==> src/rtl/mux_pkg.sv <==
// mux_pkg: shared default sizes and mode encodings for the channel muxes
package mux_pkg;
  localparam int N_DEF = 8;
  localparam int W_DEF = 8;
  localparam logic MODE_FIXED = 1'b0;
  localparam logic MODE_RR = 1'b1;
endpackage

==> src/rtl/mux_nx1.sv <==
// mux_nx1: combinational N:1 selector over packed channel data
module mux_nx1 #(
  parameter int N = 8,
  parameter int W = 8,
  localparam int SW = $clog2(N)
) (
  input  logic [N*W-1:0] data,
  input  logic [SW-1:0]  idx,
  output logic [W-1:0]   y
);
  assign y = data[idx*W +: W];
endmodule

==> src/rtl/rr_mux_nx1.sv <==
// rr_mux_nx1: registered N:1 mux with fixed or round-robin valid/ready arbitration
module rr_mux_nx1
  import mux_pkg::*;
#(
  parameter int N = N_DEF,
  parameter int W = W_DEF,
  localparam int SW = $clog2(N)
) (
  input  logic          clk,
  input  logic          rst,
  input  logic [N*W-1:0] in_data,
  input  logic [N-1:0]  in_valid,
  output logic [N-1:0]  in_ready,
  input  logic          mode,
  input  logic [SW-1:0] sel,
  output logic [W-1:0]  out_data,
  output logic [SW-1:0] out_ch,
  output logic          out_valid,
  input  logic          out_ready
);
  logic [SW-1:0] ptr;
  logic [SW-1:0] rr_grant;
  logic [SW-1:0] grant;
  logic [SW-1:0] cand;
  logic [W-1:0]  sel_data;
  logic          hit;
  logic          load_en;
  logic          xfer;
  always_comb begin
    rr_grant = ptr;
    cand = ptr;
    for (int k = N - 1; k >= 0; k--) begin
      cand = ptr + SW'(k);
      if (in_valid[cand]) rr_grant = cand;
    end
  end
  assign grant = (mode == MODE_RR) ? rr_grant : sel;
  assign hit = (mode == MODE_FIXED) ? in_valid[sel] : |in_valid;
  assign load_en = !out_valid || out_ready;
  assign xfer = !rst && load_en && hit;
  assign in_ready = xfer ? (N'(1) << grant) : '0;
  mux_nx1 #(.N(N), .W(W)) u_sel (
    .data(in_data),
    .idx (grant),
    .y   (sel_data)
  );
  always_ff @(posedge clk) begin
    if (rst) begin
      out_valid <= 1'b0;
      out_data <= '0;
      out_ch <= '0;
      ptr <= '0;
    end else if (load_en) begin
      out_valid <= hit;
      if (hit) begin
        out_data <= sel_data;
        out_ch <= grant;
        if (mode == MODE_RR) ptr <= grant + SW'(1);
      end
    end
  end
endmodule

==> config.mk <==
export PLATFORM = ihp-sg13g2
export DESIGN_NAME = rr_mux_nx1
export DESIGN_NICKNAME = d
export VERILOG_FILES = /design/src/rtl/mux_pkg.sv /design/src/rtl/mux_nx1.sv /design/src/rtl/rr_mux_nx1.sv
export SDC_FILE = /design/constraint.sdc
export NUM_CORES = 1
export LEC_CHECK = 0
export BUFFER_PORTS_ARGS = -buffer_cell sg13g2_buf_2
export CORE_AREA = 20 20 109 112
export CTS_CLUSTER_DIAMETER = 40
export DETAILED_ROUTE_END_ITERATION = 8
export DIE_AREA = 0 0 129 132
export GPL_TIMING_DRIVEN = 0
export MAX_ROUTING_LAYER = Metal4
export PLACE_DENSITY = 0.88
export SLEW_MARGIN = 10
export SYNTH_ARGS = -nofsm -noshare
export SYNTH_HDL_FRONTEND = slang
export SYNTH_HIERARCHICAL = 1
export SYNTH_SLANG_ARGS = --single-unit
==> constraint.sdc <==
create_clock -name clk -period 2.2 [get_ports clk]
set_input_delay 0 -clock clk [delete_from_list [all_inputs] [get_ports clk]]
set_output_delay 0 -clock clk [all_outputs]
set_load 0.005 [all_outputs]
# Word-level counts from Yosys, hierarchy flattened
# Index checks and enable logic that the tools add are counted.
# word_totals
register_bits	15
in_bits	79
output_inout_bits	20
wordCells	60
# classes
addsub	8
magnitude_cmp	9
shifts	2
mux	29
reduce_logical	8
# ops
op	n
64-bit by 7-bit variable part select with 8-bit output	1
3-bit by 4-bit less-than comparator with 1-bit output (second input constant)	9
1-bit binary-select mux with 3-bit select	9
3-bit 2-to-1 mux	9
3-bit adder (second input constant)	4
1-bit 2-to-1 mux	10
8-bit 2-to-1 mux	1
8-bit OR reduction	1
1-bit by 3-bit << shifter with 8-bit output (first input constant)	1
3-bit by 1-bit adder with 3-bit output (second input constant)	2
3-bit by 2-bit adder with 3-bit output (second input constant)	2
3-bit AND reduction	1
1-bit logical AND	2
1-bit zero test	2
2-bit AND reduction	1
1-bit logical OR	1

# Depth between registers and ports, before layout
# Gate-level depths: netlist of the first run.
# depth
depth_word	14
mapped_depth	16
mapped_depth_nobuf	11

# Cells and area by module
# Netlist of the first run, hierarchy kept.
# by_module_without_submodules
module	instances	cells_per_inst	area_per_inst_um2	seq_area_each_um2
rr_mux_nx1	1	213	3155.2	734.8
mux_nx1	1	29	881.8	0.0

# Worst setup path after synthesis of the first run
# OpenSTA, ideal clock, no wires.
# synth_path
path_type	register -> register
start	register ptr[1]
end	register out_data[0]
setup_time_ns	0.122
arrival_ns	1.895
required_time_ns	2.078
slack_ns	0.183
stages_incl_launch_ff	16
path_buffers	4
period_less_slack_ns	2.017
path_cell_list	dfrbpq_1 > buf_8 > buf_16 > mux4_1 > mux2_1 > nand2_1 > nand2_1 > a221oi_1 > mux2_2 > nand2_2 > buf_4 > buf_4 > mux4_1 > mux2_1 > mux2_1 > nor2b_1
# synth_between
elab_chain_len	13
word_cells_on_any_way	33
cone_classes	add/sub (7); shift (1); mux (25)
# synth_lines
item	line_no	text
from (decl)	rr_mux_nx1.sv:21	logic [SW-1:0] ptr;
from (signal assigned)	rr_mux_nx1.sv:58	if (mode == MODE_RR) ptr <= grant + SW'(1);
3-bit adder	rr_mux_nx1.sv:33	cand = ptr + SW'(k);
1-bit binary-select mux with 3-bit select	rr_mux_nx1.sv:34	if (in_valid[cand]) rr_grant = cand;
1-bit 2-to-1 mux (implied by the code)	rr_mux_nx1.sv:34	
3-bit 2-to-1 mux (7 in series)	rr_mux_nx1.sv:34	
3-bit 2-to-1 mux *	rr_mux_nx1.sv:34	
3-bit 2-to-1 mux *	rr_mux_nx1.sv:37	assign grant = (mode == MODE_RR) ? rr_grant : sel;
named net grant[1]	rr_mux_nx1.sv:23	logic [SW-1:0] grant;
64-bit by 7-bit variable part select with 8-bit output *	mux_nx1.sv:11	assign y = data[idx*W +: W];
named net sel_data[0]	rr_mux_nx1.sv:25	logic [W-1:0] sel_data;
to (signal assigned)	rr_mux_nx1.sv:56	out_data <= sel_data;
to (decl)	rr_mux_nx1.sv:16	output logic [W-1:0] out_data,
# Mark *: on every way through the listed nets, which the timed path passes. The rest lies on a longest branch. The select of a mux whose other input is x is not followed.
# A chain may end at the register's enable or synchronous reset.

# Worst setup path after layout of the first run
# layout_path
start	register ptr[1]
end	register out_data[3]
# Same word-level chain as after synthesis.

==> results of run 1 <==
==> cell type report <==
type,count,area (um2)
plain buffers,17,330.2
flip-flops and latches,15,738.5
clock buffers,5,72.58
multi-input cells,195,2910
clock inverters,1,5.443
fillers,307,2030
inverters,10,56.25
tie cells,15,108.9
repair buffers,140,1468
==> final timing paths <==
path | start | end | cells past startpoint
min reg2reg | out_ch[0] | out_ch[0] | 2
max reg2reg | ptr[1] | out_data[3] | 16
max | ptr[1] | out_data[3] | 16
min | out_ready | out_valid | 4
==> metal layers <==
metal   global-route usage  vias to the layer above
Metal5                   -                        -
Metal4            0.001344                        0
Metal3              0.1305                      166
Metal2              0.2655                     1211
Metal1                   -                     1227
==> registers in the layout, indices dropped and copies added (netlist names) <==
register	count
out_data	8
out_ch	3
ptr	3
out_valid	1
==> through the flow <==
stage          setup TNS (ns)  utilization  total power (W)
3_5_place_dp           -9.226       0.6646         0.001186
5_1_grt               -0.1299       0.7370         0.001524
6_report                    0       0.7370         0.001461
3_3_place_gp          -0.1612       0.6477         0.001145
4_1_cts                     0       0.7271         0.001424
2_1_floorplan               0            -        0.0009981
==> repair_timing <==
item                       4_1_cts  5_1_grt
gates resized for setup         35       17
setup buffers                   19        7
pin swaps                        8        3
hold endpoints to repair         3        0
hold buffers                     1        0
setup endpoints to repair       20       10
==> logic make-up after synthesis <==
family,Yosys count
and+or+nand+nor,101
xor gates and xnor gates,2
DFF,15
AOI/OAI and AO/OA,30
buffers and inverters,31
other,1
muxes,62
==> worst reg2reg max path, stage by stage, from the launching register on <==
cell	delay [ns]
dfrbpq_2	0.21
buf_16	0.09
buf_16	0.07
buf_16	0.07
mux4_1	0.12
nor2_2	0.04
or2_1	0.14
and2_1	0.09
a221oi_1	0.21
mux2_2	0.24
nand2_2	0.09
buf_16	0.10
buf_16	0.07
mux4_1	0.14
mux2_1	0.13
mux2_1	0.12
nor2b_1	0.07
==> synthesized netlist by cell type (2+ instances only) <==
library cell   n
a21o_1         3
a21oi_1        9
a221oi_1       2
and2_1         3
buf_1          4
buf_16         3
buf_2          8
buf_4          3
buf_8          3
dfrbpq_1      15
inv_1          9
mux2_1        34
mux4_1        27
nand2_1       11
nand2b_1       7
nand3_1       11
nand3b_1       2
nor2_1        25
nor2b_1       17
nor3_1        11
nor4_1         2
o21ai_1       14
or2_1          4
or2_2          2
==> power breakdown <==
part / switching, W / total, W / internal (W)
logic: 0.000333 / 0.000867 / 0.000534
registers: 0.0000164 / 0.000441 / 0.000424
clock network: 0.0000682 / 0.000153 / 0.0000846
==> flow_summary.json, run 1 <==
{
  "crit_path_end_kind": "flop",
  "grt-ovfl-total": 0,
  "fmax_mhz": 471.2,
  "syn_to_final_growth_pct": 40.94,
  "track_usage": 0.1323,
  "die_y_um": 132,
  "rsz0062_at_grt": "yes",
  "seq_area_frac_synth": 0.1820,
  "synth-xor-area-share": 0.007191,
  "syn_avg_cell_area_um2": 16.68,
  "finalCritPeriodShare": 0.9646,
  "synth.ff_latch_count": 15,
  "via_per_inst": 6.543,
  "synth_warnings": 4,
  "synthTopCellsByArea": "mux4_1, dfrbpq_1, mux2_1",
  "h-tree-depth": 2,
  "mostFrequentLayoutCells": "buf_2, buf_1, mux2_1",
  "critPathArrivalTime_ns": 2.20,
  "synth_compound_area_frac": 0.07460,
  "fin_ws_ns": 0.07788,
  "critPathMaxStageDelay_ns": 0.24,
  "drc_errors": 0,
  "via_count": 2604,
  "metal4_wirelength_um": 861,
  "synth-simple-area-share": 0.2207,
  "cp_slowest_cell": "mux2_2",
  "dp.cells": 369,
  "synth_cells": 242,
  "core_um2": 7720,
  "clock_latency_ns": 0.18,
  "cts_sinks": 15,
  "critPathLaunchType": "flop",
  "cts_tree": "built",
  "gp_congestion": 0.7219,
  "grt_pass1_wl_um": 17920,
  "synth_top_area_share": 0.2548,
  "place_area_um2": 5131,
  "slew-limit-headroom": 0.9094,
  "yosysUniqueCellTypes": 37,
  "start_util": 0.5229,
  "yosysTopAreaCell": "mux4_1",
  "numPortBuffers": 95,
  "rows": 23,
  "synthFlopType": "dfrbpq_1",
  "path_class": "reg -> reg",
  "drtIter0Drc": 280,
  "drv_fanout": 0,
  "numCtsBuffers": 5,
  "hold_path_class": "in -> reg",
  "crit_fanout": 8,
  "io_pins": 99,
  "route.top_layer_used": "Metal4",
  "crit_chain": "buf_16, buf_16, buf_16, mux4_1, nor2_2, or2_1, and2_1, a221oi_1, mux2_2, nand2_2, buf_16, buf_16, mux4_1, mux2_1, mux2_1, nor2b_1",
  "cellLeakagePower_nw": 185.4,
  "antenna_found_initial": 0,
  "required_ns": 2.27,
  "dieWidth_um": 129,
  "clockBufferDepth": 2,
  "ant_nets": 0,
  "dr.pass1.iters": 4,
  "dp_hpwl_um": 9578,
  "taps": 0,
  "final_common_cell": "buf_2",
  "cp_num_buf_inv": 5,
  "dp_slack_ns": -1.102,
  "nets": 478,
  "slew_violations": 0,
  "vdd.ir_drop.worst_v": 0.002680,
  "finalHoldViolCount": 0,
  "grt_pass1_vias": 2494,
  "root_buffer": "buf_4",
  "wl_per_cell_um": 31.12,
  "fin_crit_ns": 2.122,
  "die_area_um2": 17030,
  "cp_common_cell": "buf_16",
  "fin_cells": 398,
  "powerDensity_nw_per_um2": 256.7,
  "path_clk_slew_ns": 0.04,
  "totalWireLength_um": 12380,
  "grt_max_degree": 9,
  "rrSetupSlack_ns": 0.08,
  "fin_worst_hold_slack_ns": 0.1173,
  "setup_viol": 0,
  "synthMuxAreaShare": 0.4126,
  "drive_gt1_frac": 0.3618,
  "status": "finished, final reports clean",
  "synth_comb_area_leader": "multiplexers",
  "metal2_length_um": 6967,
  "wl_metal3_um": 4555,
  "syn_area_um2": 4037,
  "antenna_cells": 0,
  "design_area_um2": 5690,
  "fin_worst_skew_ns": 0.003087,
  "cpLargestDelayFamily": "multiplexers",
  "drv_cap": 0,
  "worst_pin_slew_ns": 0.2272
}
Power figures use the tool's default switching activity.
==> run 2, diff against run 1 <==
--- a/config.mk
+++ b/config.mk
@@ -5,11 +5,12 @@
 export SDC_FILE = /design/constraint.sdc
 export NUM_CORES = 1
 export LEC_CHECK = 0
+export ABC_AREA = 1
 export BUFFER_PORTS_ARGS = -buffer_cell sg13g2_buf_2
-export CORE_AREA = 20 20 109 112
+export CORE_AREA = 20 20 113 116
 export CTS_CLUSTER_DIAMETER = 40
 export DETAILED_ROUTE_END_ITERATION = 8
-export DIE_AREA = 0 0 129 132
+export DIE_AREA = 0 0 133 136
 export GPL_TIMING_DRIVEN = 0
 export MAX_ROUTING_LAYER = Metal4
 export PLACE_DENSITY = 0.88
==> run 2 against run 1 <==
Setup slack got worse by 0.034 ns. Via count rose by 28%. Sequential cell count did not move. Clock-buffer cell count did not move. Global-route usage fell by 0.10 points. Fmax fell by 1.6%. First-iteration DRC count fell by 29%. Sequential power barely moved. Design area rose by 10%. Synthesized cell count rose by 87%. Largest cell class unchanged.
==> flow_summary.json, run 2 <==
{
  "vdd.ir_drop.worst_v": 0.006089,
  "mostFrequentLayoutCells": "nand2_1, buf_2, inv_1",
  "slew-limit-headroom": 0.9127,
  "numCtsBuffers": 5,
  "crit_fanout": 8,
  "worst_pin_slew_ns": 0.2190,
  "syn_avg_cell_area_um2": 9.993,
  "syn_to_final_growth_pct": 38.76,
  "final.setup.tns_ns": 0,
  "critPathMaxStageDelay_ns": 0.21,
  "grt_pass1_vias": 3028,
  "start_util": 0.5386,
  "synth.ff_latch_count": 15,
  "numPortBuffers": 98,
  "rows": 24,
  "synthTopCellsByArea": "nand2_1, dfrbpq_1, inv_1",
  "antenna_found_initial": 0,
  "power_w": 0.001693,
  "cp_num_buf_inv": 7,
  "cts_sinks": 15,
  "status": "finished, final reports clean",
  "via_count": 3332,
  "cp-startpoint": "ptr[0]",
  "slew_violations": 0,
  "seq_area_frac_synth": 0.1623,
  "clockBufferDepth": 2,
  "clock_latency_ns": 0.18,
  "grt.metal3_usage": 0.1326,
  "required_ns": 2.24,
  "fin_worst_skew_ns": 0.005650,
  "yosysTopAreaCell": "nand2_1",
  "cts_tree": "built",
  "fin_crit_ns": 2.156,
  "synth_cells": 453,
  "wl_per_cell_um": 21.73,
  "fillerInstances": 415,
  "dr.pass1.iters": 5,
  "design_area_um2": 6281,
  "powerDensity_nw_per_um2": 269.5,
  "hold_start": "out_ready",
  "drc_errors": 0,
  "grt-ovfl-total": 0,
  "core_um2": 8404,
  "synth_warnings": 4,
  "hold_depth": 3,
  "rrSetupSlack_ns": 0.04,
  "grt_pass1_wl_um": 19020,
  "netlist_top_cells_count": "nand2_1, inv_1, nand3_1",
  "rr_startpoint": "ptr[0]",
  "die_area_um2": 18090,
  "drv_fanout": 0,
  "track_usage": 0.1313,
  "final_common_cell": "nand2_1",
  "finalCritPeriodShare": 0.9799,
  "critPathArrivalTime_ns": 2.20,
  "dieWidth_um": 133,
  "fmax_mhz": 463.9,
  "rsz0062_at_grt": "yes",
  "path_clk_slew_ns": 0.04,
  "synthFlopType": "dfrbpq_1",
  "root_buffer": "buf_4",
  "crit_path_end_kind": "flop",
  "grt_max_degree": 9,
  "place_area_um2": 5626,
  "cpLargestDelayFamily": "simple AND/OR/NAND/NOR gates",
  "io_pins": 99,
  "antenna_cells": 0,
  "h-tree-depth": 2,
  "critPathLaunchType": "flop",
  "synth_top_area_share": 0.2677,
  "max_flop_register": "out_data",
  "cp_common_cell": "nand2_2",
  "fin_cells": 606,
  "drive_gt1_frac": 0.3795,
  "r2r_cells": 28,
  "drv_cap": 0,
  "totalWireLength_um": 13170,
  "synth.most_common_cell": "nand2_1",
  "rr_endpoint": "out_data[5]",
  "worst_hold_path.endpoint": "out_valid",
  "drtIter0Drc": 199,
  "hold_path_class": "in -> reg",
  "dp.cells": 580,
  "taps": 0,
  "ant_nets": 0,
  "gp_congestion": 0.7739,
  "path_class": "reg -> reg",
  "reg.largest.list": "out_data: 8 flops, out_ch: 3 flops, ptr: 3 flops",
  "busiest_layer": "Metal2",
  "cp_slowest_cell": "dfrbpq_2",
  "cellLeakagePower_nw": 187.4,
  "largest_reg_flops": 8,
  "die_y_um": 136,
  "use_metal4": 0.0005400,
  "dp_hpwl_um": 10290,
  "finalHoldViolCount": 0,
  "setup_viol": 0,
  "nets": 686,
  "via_per_inst": 5.498,
  "yosysUniqueCellTypes": 31,
  "grt.metal2_usage": 0.2603,
  "syn_area_um2": 4527
}
==> run 2: changes by cell type after synthesis, moves of 11 or more <==
cell	change
inv_1	+63
nand3_1	+27
nand2_1	+156
mux2_1	-34
mux4_1	-27
nor2_2	+11
nand2_2	+14
==> run 2: final cells by class <==
class | count | area [um2] | share of cell area
clock buffers | 5 | 72.58 | 0.01155
tie cells | 15 | 108.9 | 0.01733
clock inverters | 1 | 5.443 | 0.0008666
multi-input cells | 343 | 3063 | 0.4876
flip-flops and latches | 15 | 738.5 | 0.1176
repair buffers | 135 | 1459 | 0.2322
inverters | 78 | 466.3 | 0.07423
plain buffers | 14 | 368.3 | 0.05864
==> run 2: worst reg2reg max path: cells and delay by family, from the launching register on <==
family / cells / stage delay [ns]
flops: 1 / 0.21
simple gates: 18 / 0.99
compound gates: 2 / 0.14
xor+xnor: 1 / 0.14
buf+inv: 7 / 0.55
==> run 2: logic make-up after synthesis <==
kind of cell | synth area share
DFF | 0.1623
other | 0.001603
and+or+nand+nor | 0.5439
buffers and inverters | 0.2000
xor gates and xnor gates | 0.009619
AOI/OAI and AO/OA | 0.08257
==> run 2: worst max path at each step <==
| stage | to | slack, ns | depth (start not counted) |
|---|---|---|---|
| after CTS | out_data[6] | 0.006 | 27 |
| after detailed placement | out_data[3] | -0.53 | 26 |
| after floorplan | out_data[3] | 0.31 | 24 |
| after global placement | out_data[3] | 0.02 | 23 |
| after global routing | out_data[7] | -0.11 | 27 |
| final | out_data[5] | 0.04 | 28 |
==> run 2: report_power, final <==
part	total, W	switching [W]	internal, W
sequential	0.000440	0.0000162	0.000424
combinational	0.00110	0.000568	0.000530
clock	0.000154	0.0000697	0.0000846
total	0.00169	0.000654	0.00104
==> run 2: repair_timing <==
| item | 4_1_cts | 5_1_grt |
|---|---|---|
| hold buffers | 1 | 0 |
| gates resized for setup | 37 | 63 |
| pin swaps | 5 | 27 |
| setup buffers | 12 | 11 |
| endpoints found under the hold margin | 1 | 0 |
| setup endpoints to repair | 12 | 16 |
==> run 2: per-stage QoR <==
stage / util / setup slack, ns / hold WS (ns)
finish: 0.7474 / 0.04432 / 0.08540
global route: 0.7474 / -0.1052 / 0.08403
CTS: 0.7085 / 0.005645 / 0.07087
detailed placement: 0.6695 / -0.5260 / 0.1460
global placement: 0.6565 / 0.02358 / 0.1401
floorplan: - / 0.3131 / 0.05272
==> run 2: per-layer routing <==
layer / wire length (um) / vias up / share of wire
Metal1: - / 1667 / -
Metal2: 7035 / 1481 / 0.53
Metal3: 5131 / 184 / 0.39
Metal4: 1004 / 0 / 0.076
Metal5: 0 / - / 0
==> run 3, diff against run 2 <==
--- a/config.mk
+++ b/config.mk
@@ -7,13 +7,13 @@
 export LEC_CHECK = 0
 export ABC_AREA = 1
 export BUFFER_PORTS_ARGS = -buffer_cell sg13g2_buf_2
-export CORE_AREA = 20 20 113 116
+export CORE_AREA = 20 20 97 175
 export CTS_CLUSTER_DIAMETER = 40
 export DETAILED_ROUTE_END_ITERATION = 8
-export DIE_AREA = 0 0 133 136
+export DIE_AREA = 0 0 117 195
 export GPL_TIMING_DRIVEN = 0
 export MAX_ROUTING_LAYER = Metal4
-export PLACE_DENSITY = 0.88
+export PLACE_DENSITY = 0.69
 export SLEW_MARGIN = 10
 export SYNTH_ARGS = -nofsm -noshare
 export SYNTH_HDL_FRONTEND = slang
==> run 3 against run 2 <==
The run now ends with setup timing unresolved. Critical path type unchanged. Power rose by 8.7%. Clock skew fell by 0.0051 ns. Critical path depth fell by 3. Combinational power rose by 5%. Setup slack got worse by 0.049 ns. Global-route usage fell by 1.7 points. Register-to-register slack got worse by 0.05 ns. Largest cell class unchanged. Non-clock buffer count rose by 5. Routed wire length rose by 6.2%. Largest power group unchanged. Die area rose by 26%. Utilization fell by 19 points.
==> flow_summary.json, run 3 (synthesis results as in run 2) <==
{
  "worst_pin_slew_ns": 0.2729,
  "wl_per_cell_um": 22.90,
  "crit_path_end_kind": "flop",
  "mostFrequentLayoutCells": "nand2_1, buf_2, inv_1",
  "numCtsBuffers": 5,
  "p_switching_w": 0.0006781,
  "grt_max_degree": 9,
  "path_clk_slew_ns": 0.02,
  "endpoint": "out_data[0]",
  "powerDensity_nw_per_um2": 284.5,
  "start_util": 0.3898,
  "clock_latency_ns": 0.14,
  "p_int_w": 0.001161,
  "power_frac_seq": 0.240,
  "largest_reg_flops": 8,
  "track_usage": 0.1140,
  "rows": 40,
  "metal2_length_um": 8179,
  "fin_ws_ns": -0.004971,
  "dp_hpwl_um": 11670,
  "syn_to_final_growth_pct": 42.81,
  "drc_errors": 0,
  "dieWidth_um": 117,
  "io_pins": 99,
  "pwr-share-comb": 0.627,
  "finalCritPeriodShare": 1.002,
  "path_class": "reg -> reg",
  "antenna_found_initial": 0,
  "reg.largest.list": "out_data: 8 flops, out_ch: 3 flops, ptr: 3 flops",
  "critPathMaxStageDelay_ns": 0.21,
  "fin_worst_hold_slack_ns": 0.006143,
  "rrSetupSlack_ns": -0.005,
  "status": "complete, but fails checks",
  "nets": 691,
  "wl_metal3_um": 4736,
  "final_common_cell": "nand2_1",
  "grt-ovfl-total": 0,
  "drv_cap": 0,
  "die_y_um": 195,
  "design_area_um2": 6465,
  "taps": 0,
  "critPathArrivalTime_ns": 2.21,
  "numPortBuffers": 98,
  "via_per_inst": 5.244,
  "grt_pass1_vias": 2926,
  "fin_crit_ns": 2.205,
  "die_area_um2": 22820,
  "fmax_mhz": 453.5,
  "slew-limit-headroom": 0.8912,
  "r2r_cells": 25,
  "core_um2": 11610,
  "crit_fanout": 8,
  "gp_congestion": 0.7287,
  "antenna_cells": 0,
  "root_buffer": "buf_8",
  "h-tree-depth": 2,
  "fin_worst_skew_ns": 0.0005971,
  "drtIter0Drc": 201,
  "hold_path_class": "in -> reg",
  "vdd.ir_drop.worst_v": 0.003108,
  "violations": "setup timing",
  "rr_endpoint": "out_data[0]",
  "cp-startpoint": "ptr[0]",
  "swShare": 0.3687,
  "setup_viol": 1,
  "cp_slowest_cell": "dfrbpq_2",
  "totalWireLength_um": 13990,
  "cp_common_cell": "nand2_2",
  "rsz0062_at_grt": "yes",
  "slew_violations": 0,
  "drive_gt1_frac": 0.3764,
  "cts_sinks": 15,
  "critPathLaunchType": "flop",
  "clockBufferDepth": 2,
  "rr_startpoint": "ptr[0]",
  "grt_pass1_wl_um": 20380,
  "finalHoldViolCount": 0,
  "metal4_wirelength_um": 1078,
  "place_area_um2": 5626,
  "drv_fanout": 0,
  "required_ns": 2.21,
  "max_flop_register": "out_data",
  "dr.pass1.iters": 4,
  "clockPowerShare": 0.133,
  "via_count": 3204,
  "utilization": 0.5567,
  "cellLeakagePower_nw": 363.8,
  "cts_tree": "built",
  "cts_hold_buf": 0,
  "ant_nets": 0
}
## run 3: how the worst min path moves through the flow
stage	from	endpoint	slack, ns	depth (start not counted)
4_1_cts	rst	out_valid	0.005	2
3_3_place_gp	rst	out_valid	0.15	2
2_1_floorplan	rst	out_valid	0.05	1
3_5_place_dp	rst	out_valid	0.15	2
5_1_grt	rst	out_valid	0.0009	2
6_report	rst	out_valid	0.006	2
## run 3: per-stage QoR
stage	worst slack, ns	total power (W)	TNS (ns)	instances
floorplan	0.3131	0.001079	0	467
global placement	-0.04611	0.001292	-0.1605	565
detailed placement	-0.5098	0.001341	-3.597	580
CTS	0.01001	0.001676	0	601
global route	-0.1787	0.001962	-1.735	611
finish	-0.004971	0.001839	-0.004971	611
## run 3: power by group through the flow
stage | Combinational [W] | Sequential [W] | Clock (W)
after floorplan | 0.000638 | 0.000440 | 0
after global placement | 0.000849 | 0.000443 | 0
after detailed placement | 0.000897 | 0.000444 | 0
after CTS | 0.000983 | 0.000442 | 0.000251
after global routing | 0.00125 | 0.000445 | 0.000267
final | 0.00115 | 0.000442 | 0.000245
## run 3: layout make-up
cell class | instances | area (um2)
clock inverter | 1 | 5.443
timing repair buffer | 138 | 1504
tie | 15 | 108.9
sequential | 15 | 738.5
fill | 741 | 5147
clock buffer | 5 | 117.9
buffer | 16 | 468.1
inverter | 78 | 475.4
multi-input combinational | 343 | 3046
## run 3: what timing repair did
action,in CTS,in global routing
setup buffers,15,13
gates cloned,0,0
resized for setup,43,58
endpoints found under the setup margin,14,18
pin swaps,5,37
## run 3: metal layers
metal | share of wire | GRT usage
Metal3 | 0.34 | 0.09443
Metal5 | 0 | -
Metal2 | 0.58 | 0.2485
Metal4 | 0.077 | 0.005331
## run 3: worst max-delay path, delay by kind of cell, from the launching register on
family	cells	cell delay, ns
buffers and inverters	7	0.48
xor gates and xnor gates	1	0.14
and+or+nand+nor	13	0.94
AOI/OAI and AO/OA	4	0.30
DFF	1	0.21
